`src/rtl/idle_pm_pkg.sv`:
```
// Shared power-management types for the per-peripheral sleep controller.
package idle_pm_pkg;

    localparam int PWR_STATE_W = 2;

    typedef enum logic [PWR_STATE_W-1:0] {
        PWR_ACTIVE   = 2'd0,
        PWR_ENTERING = 2'd1,
        PWR_ASLEEP   = 2'd2,
        PWR_EXITING  = 2'd3
    } pwr_state_e;

    // sleep_req is held high in every state that owns the handshake toward sleep
    function automatic logic state_requests_sleep(input pwr_state_e st);
        return (st == PWR_ENTERING) || (st == PWR_ASLEEP);
    endfunction

endpackage

```
`src/rtl/periph_sleep_fsm.sv`:
```
// Single-peripheral power sequencer: idle counter, recent-activity window,
// wake latch and the ACTIVE/ENTERING/ASLEEP/EXITING handshake FSM.
module periph_sleep_fsm
    import idle_pm_pkg::*;
#(
    parameter int W       = 16,
    parameter int ACT_WIN = 256
) (
    input  logic                   clk,
    input  logic                   rst,
    input  logic                   en,
    input  logic                   periph_busy,
    input  logic                   wake_req,
    input  logic                   sleep_eligible,
    input  logic                   sleep_ack,
    output logic [W-1:0]           idle_count,
    output logic                   recent_activity,
    output logic                   sleep_req,
    output logic [PWR_STATE_W-1:0] pwr_state
);

    localparam int           WIN_W    = $clog2(ACT_WIN + 1);
    localparam logic [W-1:0] IDLE_MAX = {W{1'b1}};
    localparam logic [W-1:0] IDLE_MIN = W'(2);
    localparam logic [WIN_W-1:0] WIN_LOAD = WIN_W'(ACT_WIN);

    pwr_state_e       state_r;
    pwr_state_e       state_nxt_s;
    logic             wake_pend_r;
    logic             wake_pend_nxt_s;
    logic [W-1:0]     idle_cnt_r;
    logic [W-1:0]     idle_cnt_nxt_s;
    logic [WIN_W-1:0] win_cnt_r;
    logic [WIN_W-1:0] win_cnt_nxt_s;
    logic             sleep_req_r;
    logic             recent_r;
    logic             wake_now_s;
    logic             enter_ok_s;
    logic             exit_done_s;

    // Next-state decode; wake sources always override entry into sleep
    always_comb begin
        state_nxt_s     = state_r;
        wake_pend_nxt_s = 1'b0;
        exit_done_s     = 1'b0;
        wake_now_s      = wake_req | periph_busy | ~en;
        // idle_count >= 2 masks an eligible result computed before the last busy cycle
        enter_ok_s      = en & sleep_eligible & ~periph_busy & ~wake_req &
                          (idle_cnt_r >= IDLE_MIN);
        case (state_r)
            PWR_ACTIVE: begin
                if (enter_ok_s) begin
                    state_nxt_s = PWR_ENTERING;
                end else begin
                    state_nxt_s = PWR_ACTIVE;
                end
            end
            PWR_ENTERING: begin
                if (sleep_ack) begin
                    // a wake seen now or earlier in ENTERING turns the ack into an exit
                    if (wake_pend_r | wake_now_s) begin
                        state_nxt_s = PWR_EXITING;
                    end else begin
                        state_nxt_s = PWR_ASLEEP;
                    end
                    wake_pend_nxt_s = 1'b0;
                end else begin
                    state_nxt_s     = PWR_ENTERING;
                    wake_pend_nxt_s = wake_pend_r | wake_now_s;
                end
            end
            PWR_ASLEEP: begin
                if (wake_req | ~en) begin
                    state_nxt_s = PWR_EXITING;
                end else begin
                    state_nxt_s = PWR_ASLEEP;
                end
            end
            PWR_EXITING: begin
                if (!sleep_ack) begin
                    state_nxt_s = PWR_ACTIVE;
                    exit_done_s = 1'b1;
                end else begin
                    state_nxt_s = PWR_EXITING;
                end
            end
            default: begin
                state_nxt_s = PWR_ACTIVE;
            end
        endcase
    end

    // Idle counter: counts only in ACTIVE, frozen while sleeping, cleared on wake-up
    always_comb begin
        idle_cnt_nxt_s = idle_cnt_r;
        case (state_r)
            PWR_ACTIVE: begin
                if (periph_busy | wake_req) begin
                    idle_cnt_nxt_s = '0;
                end else if (idle_cnt_r != IDLE_MAX) begin
                    idle_cnt_nxt_s = idle_cnt_r + W'(1);
                end else begin
                    idle_cnt_nxt_s = idle_cnt_r;
                end
            end
            PWR_EXITING: begin
                if (exit_done_s) begin
                    idle_cnt_nxt_s = '0;
                end else begin
                    idle_cnt_nxt_s = idle_cnt_r;
                end
            end
            default: begin
                idle_cnt_nxt_s = idle_cnt_r;
            end
        endcase
    end

    // Activity window: reload on any activity or wake-up, otherwise run down to zero
    always_comb begin
        win_cnt_nxt_s = win_cnt_r;
        if (periph_busy | wake_req | exit_done_s) begin
            win_cnt_nxt_s = WIN_LOAD;
        end else if (win_cnt_r != '0) begin
            win_cnt_nxt_s = win_cnt_r - WIN_W'(1);
        end else begin
            win_cnt_nxt_s = win_cnt_r;
        end
    end

    // State and registered outputs
    always_ff @(posedge clk) begin
        if (rst) begin
            state_r     <= PWR_ACTIVE;
            wake_pend_r <= 1'b0;
            idle_cnt_r  <= '0;
            win_cnt_r   <= '0;
            sleep_req_r <= 1'b0;
            recent_r    <= 1'b0;
        end else begin
            state_r     <= state_nxt_s;
            wake_pend_r <= wake_pend_nxt_s;
            idle_cnt_r  <= idle_cnt_nxt_s;
            win_cnt_r   <= win_cnt_nxt_s;
            sleep_req_r <= state_requests_sleep(state_nxt_s);
            recent_r    <= (win_cnt_nxt_s != '0);
        end
    end

    assign idle_count      = idle_cnt_r;
    assign recent_activity = recent_r;
    assign sleep_req       = sleep_req_r;
    assign pwr_state       = state_r;

endmodule

```
`src/rtl/periph_sleep_ctrl.sv`:
```
// Power-state controller for N independent peripherals; one sequencer each.
module periph_sleep_ctrl
    import idle_pm_pkg::*;
#(
    parameter int N       = 4,
    parameter int W       = 16,
    parameter int ACT_WIN = 256
) (
    input  logic                              clk,
    input  logic                              rst,
    input  logic                              en,
    input  logic [N-1:0]                      periph_busy,
    input  logic [N-1:0]                      wake_req,
    input  logic [N-1:0]                      sleep_eligible,
    input  logic [N-1:0]                      sleep_ack,
    output logic [N-1:0][W-1:0]               idle_count,
    output logic [N-1:0]                      recent_activity,
    output logic [N-1:0]                      sleep_req,
    output logic [N-1:0][PWR_STATE_W-1:0]     pwr_state
);

    for (genvar gi = 0; gi < N; gi++) begin : g_periph
        periph_sleep_fsm #(
            .W       (W),
            .ACT_WIN (ACT_WIN)
        ) u_fsm (
            .clk             (clk),
            .rst             (rst),
            .en              (en),
            .periph_busy     (periph_busy[gi]),
            .wake_req        (wake_req[gi]),
            .sleep_eligible  (sleep_eligible[gi]),
            .sleep_ack       (sleep_ack[gi]),
            .idle_count      (idle_count[gi]),
            .recent_activity (recent_activity[gi]),
            .sleep_req       (sleep_req[gi]),
            .pwr_state       (pwr_state[gi])
        );
    end

endmodule

```
`config.mk`:
```
export PLATFORM = ihp-sg13g2
export DESIGN_NAME = periph_sleep_ctrl
export DESIGN_NICKNAME = d
export VERILOG_FILES = /design/src/rtl/idle_pm_pkg.sv /design/src/rtl/periph_sleep_fsm.sv /design/src/rtl/periph_sleep_ctrl.sv
export SDC_FILE = /design/constraint.sdc
export NUM_CORES = 1
export LEC_CHECK = 0
export ABC_AREA = 1
export BUFFER_PORTS_ARGS = -buffer_cell sg13g2_buf_4
export CORE_MARGIN = 20
export CORE_UTILIZATION = 45
export DETAILED_ROUTE_END_ITERATION = 8
export PLACE_DENSITY = 0.68
export SETUP_SLACK_MARGIN = 0.2
export SYNTH_ARGS = -nofsm -noshare
export SYNTH_HDL_FRONTEND = slang
export SYNTH_SLANG_ARGS = --single-unit
```
`constraint.sdc`:
```
create_clock -name clk -period 1.8 [get_ports clk]
set_input_delay 0.18 -clock clk [delete_from_list [all_inputs] [get_ports clk]]
set_output_delay 0.18 -clock clk [all_outputs]
set_load 0.1 [all_outputs]
```
**Word level (Yosys, flattened, before mapping)**

Index checks and enable logic that the tools add are counted.

- Output and inout port bits: 80
- Bits in registers: 120
- Logic and storage cells: 201
- Input bits: 19

- Order comparisons: 4
- Reductions and logical operators: 28
- Eq/ne operators: 32
- Bitwise gates (word level): 49
- Add/subtract/negate cells: 8
- Muxes and demuxes: 56

Operators by type and width:

| cell | number |
|---|---|
| $mux 16 | 12 |
| $pmux 16 s2 | 4 |
| $mux 9 | 8 |
| $reduce_bool 9->1 | 8 |
| $add 16x1->16 const B | 4 |
| $ge 16x2->1 const B | 4 |
| $ne 16x16->1 const B | 4 |
| $sub 9x1->9 const B | 4 |
| $pmux 2 s4 | 4 |
| $eq 2x2->1 const B | 12 |
| $mux 1 | 20 |
| $or 1x1->1 | 20 |
| $and 1x1->1 | 16 |
| $eq 2x1->1 const B | 8 |
| $mux 2 | 8 |
| $not 1->1 | 13 |
| $ne 3x1->1 const B | 4 |
| $reduce_and 3->1 | 4 |
| $reduce_or 3->1 | 4 |
| $logic_not 2->1 | 4 |
| $ne 2x1->1 const B | 4 |
| $reduce_bool 2->1 | 4 |
| $logic_or 1x1->1 | 4 |

**Logic depth before layout (Yosys ltp)**

Gate-level depths: netlist (run 1).

- Depth in word-level cells: 8
- Mapped depth: 16
- Gate-level depth less buffers: 16

**Cells and area by module**

Synthesis (run 1) repeated with hierarchy kept, for this count alone.

- Cell total of the unflattened synthesis: 966
- Area, all modules: 12733.3 um^2

By module, submodules not included:

| module | area an instance (um^2) | sequential area each (um^2) | times used | cells an instance |
|---|---|---|---|---|
| periph_sleep_fsm (g_periph[1].u_fsm ...) | 3171.5 | 1469.7 | 3 | 241 |
| periph_sleep_fsm (g_periph[0].u_fsm) | 3218.7 | 1469.7 | 1 | 243 |

**Worst setup path before layout (run 1)**

No wires, ideal clock.

- Path kind: register to register
- Start point: reg g_periph[3].u_fsm.idle_cnt_r[1]
- End point: reg g_periph[3].u_fsm.idle_cnt_r[0]
- Cell stages (with the launch flop): 17
- Buffers on the path: 1
- Data arrival time: 1.969 ns
- Setup time: 0.125 ns
- Period minus slack after synthesis: 2.094 ns
- Setup slack: -0.294 ns
- Data required time: 1.675 ns
- Cells stage by stage: dfrbpq_1 > nand3_1 > nor2b_1 > nand2_2 > nor2b_1 > nand2_2 > nor2b_2 > nand2_2 > nor2b_2 > nand2_1 > nor2b_2 > nand3_1 > nand2_2 > nor2_2 > buf_4 > nor2_1 > nor3_1

- Longest elaborated chain between the ends: 3

RTL lines:

| what | RTL line | source |
|---|---|---|
| start, declared | periph_sleep_fsm.sv:31 | `logic [W-1:0] idle_cnt_r;` |
| start signal, assigned | periph_sleep_fsm.sv:143 | `idle_cnt_r <= idle_cnt_nxt_s;` |
| $ne 16x16->1 | periph_sleep_fsm.sv:100 | `end else if (idle_cnt_r != IDLE_MAX) begin` |
| $ne 3x1->1 (no line) | - |  |
| $reduce_and 3->1 (no line) | - |  |

Every way passes these cells.
A chain may end at the register's enable or synchronous reset.

**Final worst setup path (run 1)**

- Start point: reg g_periph[3].u_fsm.idle_cnt_r[0]
- End point: reg g_periph[3].u_fsm.idle_cnt_r[3]

- Longest elaborated chain between the ends: 4
- Elaborated cells on any way between the ends: 7
- Classes of those cells: add/sub: 1; eq/ne: 2; mux: 3; reduce/logical: 1

RTL lines:

| what | RTL line | source |
|---|---|---|
| $add 16x1->16 | periph_sleep_fsm.sv:101 | `idle_cnt_nxt_s = idle_cnt_r + W'(1);` |
| $mux 16 | periph_sleep_fsm.sv:100 |  |
| $mux 16 | periph_sleep_fsm.sv:98 | `if (periph_busy \| wake_req) begin` |
| $pmux 16 s2 | periph_sleep_fsm.sv:96 | `case (state_r)` |

Parallel ways exist; a longest one is shown, timed or not. The select of a mux whose other input is x is not followed.

==> qor.csv, run 1 <==
stage;metric;value;unit
run_status;run_status;finished, violations left;
run_status;violations;fanout limit;
routing;wl_metal2;13.9;mm
logic_synthesis;avgSynthCellArea;14.5;µm²
placed_design;io_buffers;98;
critical_path;timing.rr.start;g_periph[3].u_fsm.idle_count[0];
layout;antennaDiodeCount;0;
sta;hold_violations;0;
sta;period_share;97.2;%
critical_path;crit_arrival;1.99;ns
routing;via_per_inst;5.19;
grt;globalRouteOverflowTotal;0;
grt;first_global_vias;6162;
placed_design;dp_hpwl;17.6;mm
grt;gr-usage-all-layers;8.07;%
routing;drc;0;
critical_path;cp-end-kind;flop;
routing;vias;6235;
sta;fmax;572;MHz
logic_synthesis;yosysTopAreaCell;dfrbpq_1;
clock_network;clock_latency;0.37;ns
worst_hold_path;min_from;sleep_eligible[0];
routing;wl;25.0;mm
die;die_height;201;µm
grt;antenna_found_initial;0;
logic_synthesis;ys_seq_area_share;50.7;%
sta;final.setup.tns;0;ns
die;start_util;46.7;%
routing;top_layer_used;Metal4;
die;rows;41;
routing;metal3_length;10.5;mm
logic_synthesis;yosysMostFrequentCell;nand2_1;
logic_synthesis;synth_area_leaders;dfrbpq_1, nand2_1, nor2_1;
routing;drt-initial-drc-count;295;
routing;wl_metal4;563;µm
logic_synthesis;yosysWarnings;1;
die;taps;0;
die;die-area;0.0402;mm²
clock_network;htree_levels;5;
placed_design;dp_cells;1037;
logic_synthesis;syn-cell-area;0.0116;mm²
sta;rsz0062_at_grt;true;
sta;period_minus_slack;1.75;ns
clock_network;cts_max_path_buffers;3;
routing;ant_nets;0;
placed_design;gp_congestion;0.513;
critical_path;cp-start-kind;flop;
power;power_density;559;mW/mm²
sta;relSlewSlack;90.2;%
layout;nFillCells;1247;
sta;worst-slew-pin-transition;0.246;ns
logic_synthesis;synth_ff_type;dfrbpq_1;
clock_network;cts_made_buffers;49;
critical_path;crit_type;reg -> reg;
layout;drive_gt1_share;26.2;%
sta;slew_viol_final;0;
worst_hold_path;hp-class;in -> reg;
layout;area_delta_synth_final;46.1;%
layout;fin_cells;1201;
clock_network;cts_tree;built;
critical_path;cp-startpoint;g_periph[3].u_fsm.idle_count[0];
logic_synthesis;synthXorXnorAreaFrac;1.13;%
logic_synthesis;syn_inst;800;
routing;first_pass_iters;4;
die;core_area;0.0248;mm²
logic_synthesis;synth_seq_cells;120;
logic_synthesis;synth_common_cells;nand2_1, nor2_1, dfrbpq_1, inv_1, a21oi_1;
grt;grt_max_degree;17;
clock_network;cts-root-buf;buf_8;
sta;fanout_violations;1;
logic_synthesis;synth_comb_area_leader;simple AND/OR/NAND/NOR gates;
routing;wl_per_cell;20.8;µm
run;drv_cap;0;
sta;setup_viol_count_final;0;
die;ios;99;
logic_synthesis;synth_simple_gate_area_share;31.8;%
power;leakage;613;nW
logic_synthesis;synth-compound-area-share;9.79;%
grt;grt_pass1_wl;38.2;mm
clock_network;clkTransAtPathRegs;0.02;ns
clock_network;cts_sinks;120;
critical_path;worst-path-max-fanout;2;
logic_synthesis;yosys-mux-area-fraction;0;%
critical_path;required;2.04;ns
logic_synthesis;yosysTopAreaCellShare;50.7;%
die;die_width;201;µm
power;ir_drop;12.9;mV
logic_synthesis;synth.distinct_cells;34;
layout;nets;1211;
sta;skew;0.00586;ns
[cell usage in the layout (no fill, tap or decap)]
cell,Yosys,layout
nor2_1,123,102
inv_4,2,2
nor2b_2,3,8
nor3_1,43,39
nand4_1,20,20
inv_2,2,10
xor2_1,4,4
inv_1,88,88
nand3_1,24,24
buf_16,0,17
nand2_1,126,89
and3_1,3,3
buf_8,3,41
nand2_2,7,44
buf_1,17,130
or2_1,3,3
a221oi_1,6,6
nand2b_2,1,1
dfrbpq_1,120,90
nor4_1,19,15
a21o_1,4,4
nor2_2,3,24
and2_1,12,12
nor4_2,0,4
buf_4,3,99
dfrbpq_2,0,30
nand2b_1,18,18
o21ai_1,37,37
tiehi,1,120
nor3_2,5,9
nand3b_1,6,6
buf_2,1,7
dlygate4sd3_1,0,4
or2_2,1,1
nor2b_1,20,15
a21oi_2,5,18
a21oi_1,65,52
xnor2_1,5,5
[timing repair]
| action | 4_1_cts | 5_1_grt |
|---|---|---|
| setup buffers | 39 | 61 |
| resized for setup | 13 | 78 |
| pin swaps | 1 | 43 |
| hold buffers | 4 | 0 |
| endpoints found under the setup margin | 33 | 57 |
| endpoints found under the hold margin | 3 | 0 |
[worst max-delay path: stages, from the launching register on]
cell and delay, ns:
dfrbpq_2 0.18, nand3_1 0.12, buf_1 0.11, buf_1 0.07, buf_1 0.06, buf_1 0.06
buf_1 0.07, buf_1 0.07, buf_1 0.06, buf_1 0.07, buf_1 0.06, buf_1 0.06
buf_1 0.06, buf_1 0.07, buf_1 0.06, buf_1 0.06, buf_1 0.06, buf_1 0.09
xnor2_1 0.08, nand2_1 0.07, a21oi_1 0.07
[registers in the layout, indices dropped and copies added, names as in the netlist]
| name | count |
|---|---|
| g_periph.u_fsm.win_cnt_r | 36 |
| g_periph.u_fsm.recent_activity | 4 |
| g_periph.u_fsm.idle_count | 64 |
| g_periph.u_fsm.pwr_state | 8 |
| g_periph.u_fsm.wake_pend_r | 4 |
| g_periph.u_fsm.sleep_req | 4 |
[logic make-up after synthesis]
logic type             after synthesis
XOR/XNOR                             9
AND/OR/NAND/NOR                    437
flip-flops                         120
other                                1
buffers and inverters              116
AO/OA/AOI/OAI                      117
[final cells by class]
cell class              instances  area (µm²)  area share (%)
clock inverters                 8        43.5           0.257
inverters                      92         530            3.13
flip-flops and latches        120        5930            35.0
clock buffers                  52        1530            9.00
multi-input cells             563        5330            31.4
tie cells                     120         871            5.14
repair buffers                246        2720            16.1
[through the flow]
step | worst slack [ns] | util (%) | total power [W] | hold WS [ns] | area, µm²
floorplan | -0.0366 | - | 0.00512 | 0.241 | 12600
CTS | 0.200 | 64.8 | 0.00916 | 0.0277 | 16100
global route | -0.0376 | 68.2 | 0.00982 | 0.0303 | 17000
detailed placement | 0.0132 | 56.8 | 0.00541 | 0.311 | 14100
global placement | 0.0745 | 56.8 | 0.00540 | 0.312 | 14100
finish | 0.0503 | 68.2 | 0.00948 | 0.0377 | 17000
[per-layer routing]
metal   GRT usage, %  vias up
Metal5             0        -
Metal4             0        0
Metal1             -     3394
Metal2          20.2     2725
Metal3          12.9      116
[worst paths after layout]
kind,cells past startpoint,slack (ns),end
worst max-delay path,20,0.05,g_periph[3].u_fsm.idle_count[3]
worst min-delay path,3,0.04,g_periph[0].u_fsm.pwr_state[0]
worst max register to register,20,0.05,g_periph[3].u_fsm.idle_count[3]
worst min register to register,2,0.30,g_periph[0].u_fsm.idle_count[1]
[report_power, final]
| part | total (W) | internal [W] | switching, W |
|---|---|---|---|
| registers | 0.00398 | 0.00388 | 0.000101 |
| logic | 0.00180 | 0.000678 | 0.00113 |
| clock network | 0.00370 | 0.00266 | 0.00104 |
| total | 0.00948 | 0.00721 | 0.00226 |
Note: power is estimated with default switching activity, not from simulation.
==> run 2: changes to the inputs <==
--- a/config.mk
+++ b/config.mk
@@ -8,9 +8,9 @@
 export ABC_AREA = 1
 export BUFFER_PORTS_ARGS = -buffer_cell sg13g2_buf_4
 export CORE_MARGIN = 20
-export CORE_UTILIZATION = 45
+export CORE_UTILIZATION = 35
 export DETAILED_ROUTE_END_ITERATION = 8
-export PLACE_DENSITY = 0.68
+export PLACE_DENSITY = 0.56
 export SETUP_SLACK_MARGIN = 0.2
 export SYNTH_ARGS = -nofsm -noshare
 export SYNTH_HDL_FRONTEND = slang
==> run 2 against run 1 <==
Final area fell by 1.1%. Final cell count fell by 0.83%. Fmax rose by 10%. The run still ends with fanout limit unresolved. Die area rose by 23%. Routed wire length fell by 0.83%. Clock power rose by 2%. Worst hold slack improved by 0.00060 ns. Largest power group unchanged. Count of clock-buffer cells in the layout rose by 2. Power fell by 1.4%. Global-route usage fell by 1.5 points. Worst setup slack improved by 0.16 ns.
==> qor.csv, run 2 (synthesis gave the netlist of run 1 again) <==
stage;metric;value;unit;change
run_status;run_status;finished, violations left;;
run_status;violations;fanout limit;;
die;taps;0;;unchanged
die;core_area;0.0322;mm²;+30%
clock_network;cts_tree;built;;
placed_design;gp_congestion;0.507;;-1.2%
sta;period_minus_slack;1.59;ns;-0.160 ns
worst_hold_path;hold_depth;4;;+1
critical_path;cp-end-kind;flop;;
critical_path;crit_type;reg -> reg;;
critical_path;crit_arrival;1.83;ns;-0.16 ns
routing;vias;6094;;-2.3%
grt;antenna_found_initial;0;;unchanged
layout;layout_commonest_cell;buf_1;;
routing;ant_nets;0;;unchanged
clock_network;cts_sinks;120;;unchanged
placed_design;dp_hpwl;17.9;mm;+1.6%
grt;first_global_vias;6119;;-0.70%
worst_hold_path;holdPathEnd;g_periph[2].u_fsm.wake_pend_r;;
routing;wl_metal2;13.5;mm;-2.5%
die;rows;47;;+15%
grt;grt_pass1_wl;38.0;mm;-0.49%
critical_path;worst-path-max-fanout;5;;+3
sta;period_share;88.3;%;-8.9 points
placed_design;post_dp_cell_area;0.0141;mm²;about the same
layout;nets;1199;;-0.99%
power;power_density;558;mW/mm²;-0.23%
critical_path;r2r_cells;17;;-15%
sta;fanout_violations;1;;unchanged
layout;antennaDiodeCount;0;;unchanged
layout;drive_gt1_share;25.5;%;-0.70 points
layout;area.sequential;0.00593;mm²;about the same
die;die_width;222;µm;+11%
routing;wl_metal4;445;µm;-21%
clock_network;cts_max_path_buffers;3;;unchanged
sta;skew;0.00611;ns;+0.000243 ns
critical_path;rr_endpoint;g_periph[3].u_fsm.idle_count[7];;
die;die-area;0.0493;mm²;+23%
routing;drc;0;;unchanged
die;start_util;36.0;%;-11 points
sta;hold_ws;0.0383;ns;+0.000599 ns
routing;metal3_length;10.8;mm;+2.5%
sta;rsz0062_at_grt;true;;
worst_hold_path;hp-class;in -> reg;;
layout;multiInputGateArea;0.00531;mm²;-0.41%
placed_design;io_buffers;98;;unchanged
routing;wl;24.7;mm;-0.83%
grt;globalRouteOverflowTotal;0;;unchanged
clock_network;clkTransAtPathRegs;0.02;ns;about the same
clock_network;htree_levels;5;;unchanged
layout;area_delta_synth_final;44.5;%;
critical_path;cp-start-kind;flop;;
layout;nFillCells;1918;;+54%
sta;hold_violations;0;;unchanged
grt;grt_max_degree;17;;unchanged
routing;wl_per_cell;20.8;µm;about the same
layout;final_area;0.0168;mm²;-1.1%
clock_network;clock_latency;0.37;ns;about the same
clock_network;cts_made_buffers;49;;unchanged
critical_path;timing.rr.start;g_periph[3].u_fsm.idle_count[0];;
critical_path;required;2.04;ns;about the same
sta;setup_viol_count_final;0;;unchanged
clock_network;cts-root-buf;buf_8;;
die;die_height;222;µm;+11%
sta;slew_viol_final;0;;unchanged
grt;gr-usage-all-layers;6.57;%;-1.5 points
sta;worst-slew-pin-transition;0.263;ns;+0.0173 ns
worst_hold_path;min_from;sleep_ack[2];;
power;leakage;1070;nW;+74%
die;ios;99;;unchanged
sta;fmax;629;MHz;+10%
layout;final_core_util;52.0;%;-16 points
routing;first_pass_iters;4;;unchanged
routing;via_per_inst;5.12;;-1.4%
layout;largest_reg_flops;64;;unchanged
critical_path;r2r_slack;0.21;ns;+0.16 ns
layout;final_cell_mix;buf_1, tiehi, nor2_1;;
sta;relSlewSlack;89.5;%;-0.69 points
routing;drt-initial-drc-count;267;;-9.5%
power;ir_drop;9.96;mV;-23%
run;drv_cap;0;;unchanged
routing;top_layer_used;Metal4;;
## run 2: changes by cell type in the layout (fill, tap and decap cells not counted), moves of 2 or more
cell      change
a21oi_1       -2
a21oi_2       +2
buf_1         -7
buf_4         +2
buf_8         -4
dfrbpq_1      +2
dfrbpq_2      -2
nand2_1       +8
nand2_2       -8
## run 2: layout make-up
cell class | count | share of cell area, %
sequential | 120 | 35.4
clock inverter | 8 | 0.260
timing repair buffer | 234 | 15.1
inverter | 92 | 3.18
tie | 120 | 5.20
multi-input combinational | 563 | 31.7
clock buffer | 54 | 9.19
## run 2: where the power goes
part | switching, W | internal, W
Combinational | 0.00107 | 0.000549
Clock | 0.00108 | 0.00267
Sequential | 0.0000998 | 0.00387
Total | 0.00225 | 0.00710
## run 2: how the worst max path moves through the flow
stage | slack (ns) | to | from
2_1_floorplan | -0.04 | g_periph[3].u_fsm.idle_count[0] | g_periph[3].u_fsm.idle_count[0]
3_3_place_gp | 0.06 | g_periph[2].u_fsm.recent_activity | g_periph[2].u_fsm.win_cnt_r[0]
3_5_place_dp | 0.05 | g_periph[2].u_fsm.recent_activity | g_periph[2].u_fsm.win_cnt_r[0]
4_1_cts | 0.21 | g_periph[0].u_fsm.recent_activity | g_periph[0].u_fsm.win_cnt_r[1]
5_1_grt | 0.09 | g_periph[0].u_fsm.recent_activity | g_periph[0].u_fsm.win_cnt_r[1]
6_report | 0.21 | g_periph[3].u_fsm.idle_count[7] | g_periph[3].u_fsm.idle_count[0]
## run 2: critical path: stages, from the launching register on
cell and delay [ns]:
dfrbpq_2 0.21, nand3_1 0.11, nor2b_2 0.08, nand2_2 0.06, nor2b_2 0.07, nand2_2 0.07, buf_1 0.09, buf_1 0.07
buf_1 0.06, buf_1 0.07, buf_1 0.07, buf_1 0.07, buf_1 0.07, buf_1 0.07, buf_1 0.08, xnor2_1 0.09
nand2_2 0.07, a21oi_2 0.07
## run 2: layer usage
layer	vias up	GRT usage (%)
Metal1	3372	-
Metal2	2618	15.7
Metal3	104	11.0
Metal4	0	0
Metal5	-	0
## run 2: metrics by stage
step | cells | power (W) | setup slack, ns | setup TNS (ns)
finish | 1191 | 0.00935 | 0.211 | 0
global route | 1191 | 0.00972 | 0.0860 | 0
floorplan | 919 | 0.00512 | -0.0366 | -0.445
CTS | 1119 | 0.00925 | 0.206 | 0
global placement | 1037 | 0.00542 | 0.0578 | 0
detailed placement | 1037 | 0.00543 | 0.0458 | 0
## run 2: timing repair
| action | 4_1_cts | 5_1_grt |
|---|---|---|
| setup buffers | 17 | 72 |
| endpoints found under the hold margin | 4 | 0 |
| setup endpoints to repair | 31 | 59 |
| pin swaps | 6 | 34 |
| hold buffers | 3 | 0 |
| gates resized for setup | 12 | 65 |
==> run 3: changes to the inputs <==
--- a/config.mk
+++ b/config.mk
@@ -10,6 +10,7 @@
 export CORE_MARGIN = 20
 export CORE_UTILIZATION = 35
 export DETAILED_ROUTE_END_ITERATION = 8
+export MAX_ROUTING_LAYER = Metal4
 export PLACE_DENSITY = 0.56
 export SETUP_SLACK_MARGIN = 0.2
 export SYNTH_ARGS = -nofsm -noshare
==> run 3 against run 2 <==
Non-clock buffer count stayed put. First-iteration DRC count decreased by 8.6%. The flow still finishes with violations (fanout limit). Critical path depth is the same. Sequential share of layout area about the same. Critical endpoint unchanged. Clock power about the same. Utilization is essentially flat. Final area about the same. Sequential cell count did not move.
==> qor.csv, run 3 (synthesis gave the netlist of run 1 again) <==
stage;metric;value;unit;change
run_status;run_status;finished, violations left;;
run_status;violations;fanout limit;;
sta;fanout_violations;1;;unchanged
critical_path;endpoint;g_periph[3].u_fsm.idle_count[7];;
sta;fin_ws;0.209;ns;-0.00169 ns
sta;fmax;629;MHz;-0.11%
critical_path;r2r_cells;17;;unchanged
critical_path;cp-end-kind;flop;;
sta;setup_viol_count_final;0;;unchanged
routing;ant_nets;0;;unchanged
layout;nets;1199;;unchanged
routing;vias;6140;;+0.75%
clock_network;clkTransAtPathRegs;0.02;ns;about the same
critical_path;crit_chain;nand3_1, nor2b_2, nand2_2, nor2b_2, nand2_2, buf_1, buf_1, buf_1, buf_1, buf_1, buf_1, buf_1, buf_1, buf_1, xnor2_1, nand2_2, a21oi_2;;
grt;antenna_found_initial;0;;unchanged
clock_network;cts_tree;built;;
sta;relSlewSlack;89.6;%;about the same
layout;nFillCells;1919;;+0.052%
critical_path;critPathTopFamily;buffers and inverters;;
routing;drt-initial-drc-count;244;;-8.6%
critical_path;max_stage_delay;0.21;ns;about the same
grt;grt_max_degree;17;;unchanged
clock_network;cts-root-buf;buf_8;;
critical_path;crit_top_cell;buf_1;;
die;die-area;0.0493;mm²;unchanged
routing;wl_per_cell;20.8;µm;about the same
clock_network;htree_levels;5;;unchanged
critical_path;cp-startpoint;g_periph[3].u_fsm.idle_count[0];;
layout;antennaDiodeCount;0;;unchanged
critical_path;crit_type;reg -> reg;;
routing;drc;0;;unchanged
critical_path;rr_endpoint;g_periph[3].u_fsm.idle_count[7];;
clock_network;cts_max_path_buffers;3;;unchanged
routing;wl;24.8;mm;about the same
power;leakage;1070;nW;about the same
layout;layout_commonest_cell;buf_1;;
layout;multiInputGateArea;0.00530;mm²;-0.10%
clock_network;clock_latency;0.36;ns;about the same
layout;fin_cells;1191;;unchanged
critical_path;crit_arrival;1.83;ns;about the same
sta;hold_violations;0;;unchanged
layout;final_cell_mix;buf_1, tiehi, nor2_1;;
worst_hold_path;hp-class;in -> reg;;
placed_design;gp_congestion;0.628;;+24%
critical_path;worst-path-buf-inv;9;;unchanged
power;power_density;558;mW/mm²;about the same
layout;area.sequential;0.00593;mm²;unchanged
grt;gr-usage-all-layers;9.11;%;+2.5 points
layout;drive_gt1_share;25.4;%;-0.084 points
critical_path;required;2.04;ns;about the same
critical_path;worst-path-max-fanout;5;;unchanged
grt;globalRouteOverflowTotal;0;;unchanged
sta;worst-slew-pin-transition;0.261;ns;-0.00173 ns
sta;period_minus_slack;1.59;ns;+0.00169 ns
die;taps;0;;unchanged
placed_design;place_ws;0.0458;ns;unchanged
placed_design;dp_hpwl;17.9;mm;unchanged
sta;slew_viol_final;0;;unchanged
critical_path;crit_slowest_cell;dfrbpq_2;;
die;start_util;36.0;%;unchanged
clock_network;cts_sinks;120;;unchanged
clock_network;cts_made_buffers;49;;unchanged
layout;largest_reg_flops;64;;unchanged
critical_path;path_depth;17;;unchanged
power;ir_drop;9.93;mV;-0.34%
sta;skew;0.00419;ns;-0.00192 ns
grt;grt_pass1_wl;38.1;mm;+0.13%
die;rows;47;;unchanged
critical_path;timing.rr.start;g_periph[3].u_fsm.idle_count[0];;
sta;rsz0062_at_grt;true;;
run;drv_cap;0;;unchanged
power;total_power;0.00935;W;about the same
placed_design;io_buffers;98;;unchanged
grt;first_global_vias;6164;;+0.74%
layout;area_delta_synth_final;44.4;%;about the same
die;core_area;0.0322;mm²;unchanged
critical_path;cp-start-kind;flop;;
critical_path;r2r_slack;0.21;ns;about the same
die;die_height;222;µm;unchanged
routing;first_pass_iters;4;;unchanged
placed_design;dp_cells;1037;;unchanged
routing;via_per_inst;5.16;;+0.75%
die;ios;99;;unchanged
die;die_width;222;µm;unchanged
sta;period_share;88.4;%;+0.094 points
==> run 3: power by group <==
part / internal, W / switching, W
clock network: 0.00267 / 0.00108
logic: 0.000549 / 0.00107
registers: 0.00387 / 0.000102
==> run 3: worst min path at each step <==
stage	start	to	slack (ns)	cells past startpoint
5_1_grt	sleep_ack[2]	g_periph[2].u_fsm.wake_pend_r	0.03	4
4_1_cts	sleep_ack[2]	g_periph[2].u_fsm.wake_pend_r	0.02	4
6_report	sleep_ack[2]	g_periph[2].u_fsm.wake_pend_r	0.04	4
3_5_place_dp	g_periph[0].u_fsm.idle_count[1]	g_periph[0].u_fsm.idle_count[1]	0.31	2
3_3_place_gp	g_periph[0].u_fsm.idle_count[1]	g_periph[0].u_fsm.idle_count[1]	0.30	2
2_1_floorplan	sleep_ack[1]	g_periph[1].u_fsm.wake_pend_r	0.24	1
==> run 3: final cells by class <==
class	count	area share, %
inverter	92	3.18
clock buffer	54	9.19
tie	120	5.20
clock inverter	8	0.260
sequential	120	35.4
multi-input combinational	563	31.6
timing repair buffer	234	15.1
==> run 3: routing by layer <==
| metal | wire length (µm) | vias to the layer above | track usage, % | part of all wire [%] |
|---|---|---|---|---|
| Metal5 | 0 | - | - | 0 |
| Metal3 | 10800 | 95 | 11.1 | 44 |
| Metal1 | - | 3377 | - | - |
| Metal2 | 13500 | 2668 | 15.7 | 55 |
| Metal4 | 384 | 0 | 0 | 1.6 |
==> run 3: stage by stage <==
step,TNS [ns],area (µm²),utilization (%),hold WS [ns]
CTS,0,15900,49.4,0.0182
global placement,0,14100,43.8,0.305
global route,0,16800,52.0,0.0323
floorplan,-0.445,12600,-,0.241
finish,0,16800,52.0,0.0402
detailed placement,0,14100,43.8,0.310
==> run 3: timing repair <==
| action | CTS | global route |
|---|---|---|
| setup buffers | 17 | 72 |
| endpoints found under the hold margin | 4 | 0 |
| pin swaps | 6 | 34 |
| gates resized for setup | 12 | 64 |
| endpoints found under the setup margin | 31 | 59 |
| hold buffers | 3 | 0 |
==> run 3: worst min-delay path, cell delays in order <==
cell	delay (ns)
buf_4	0.07
inv_1	0.04
nand3_1	0.04
nor2_1	0.03
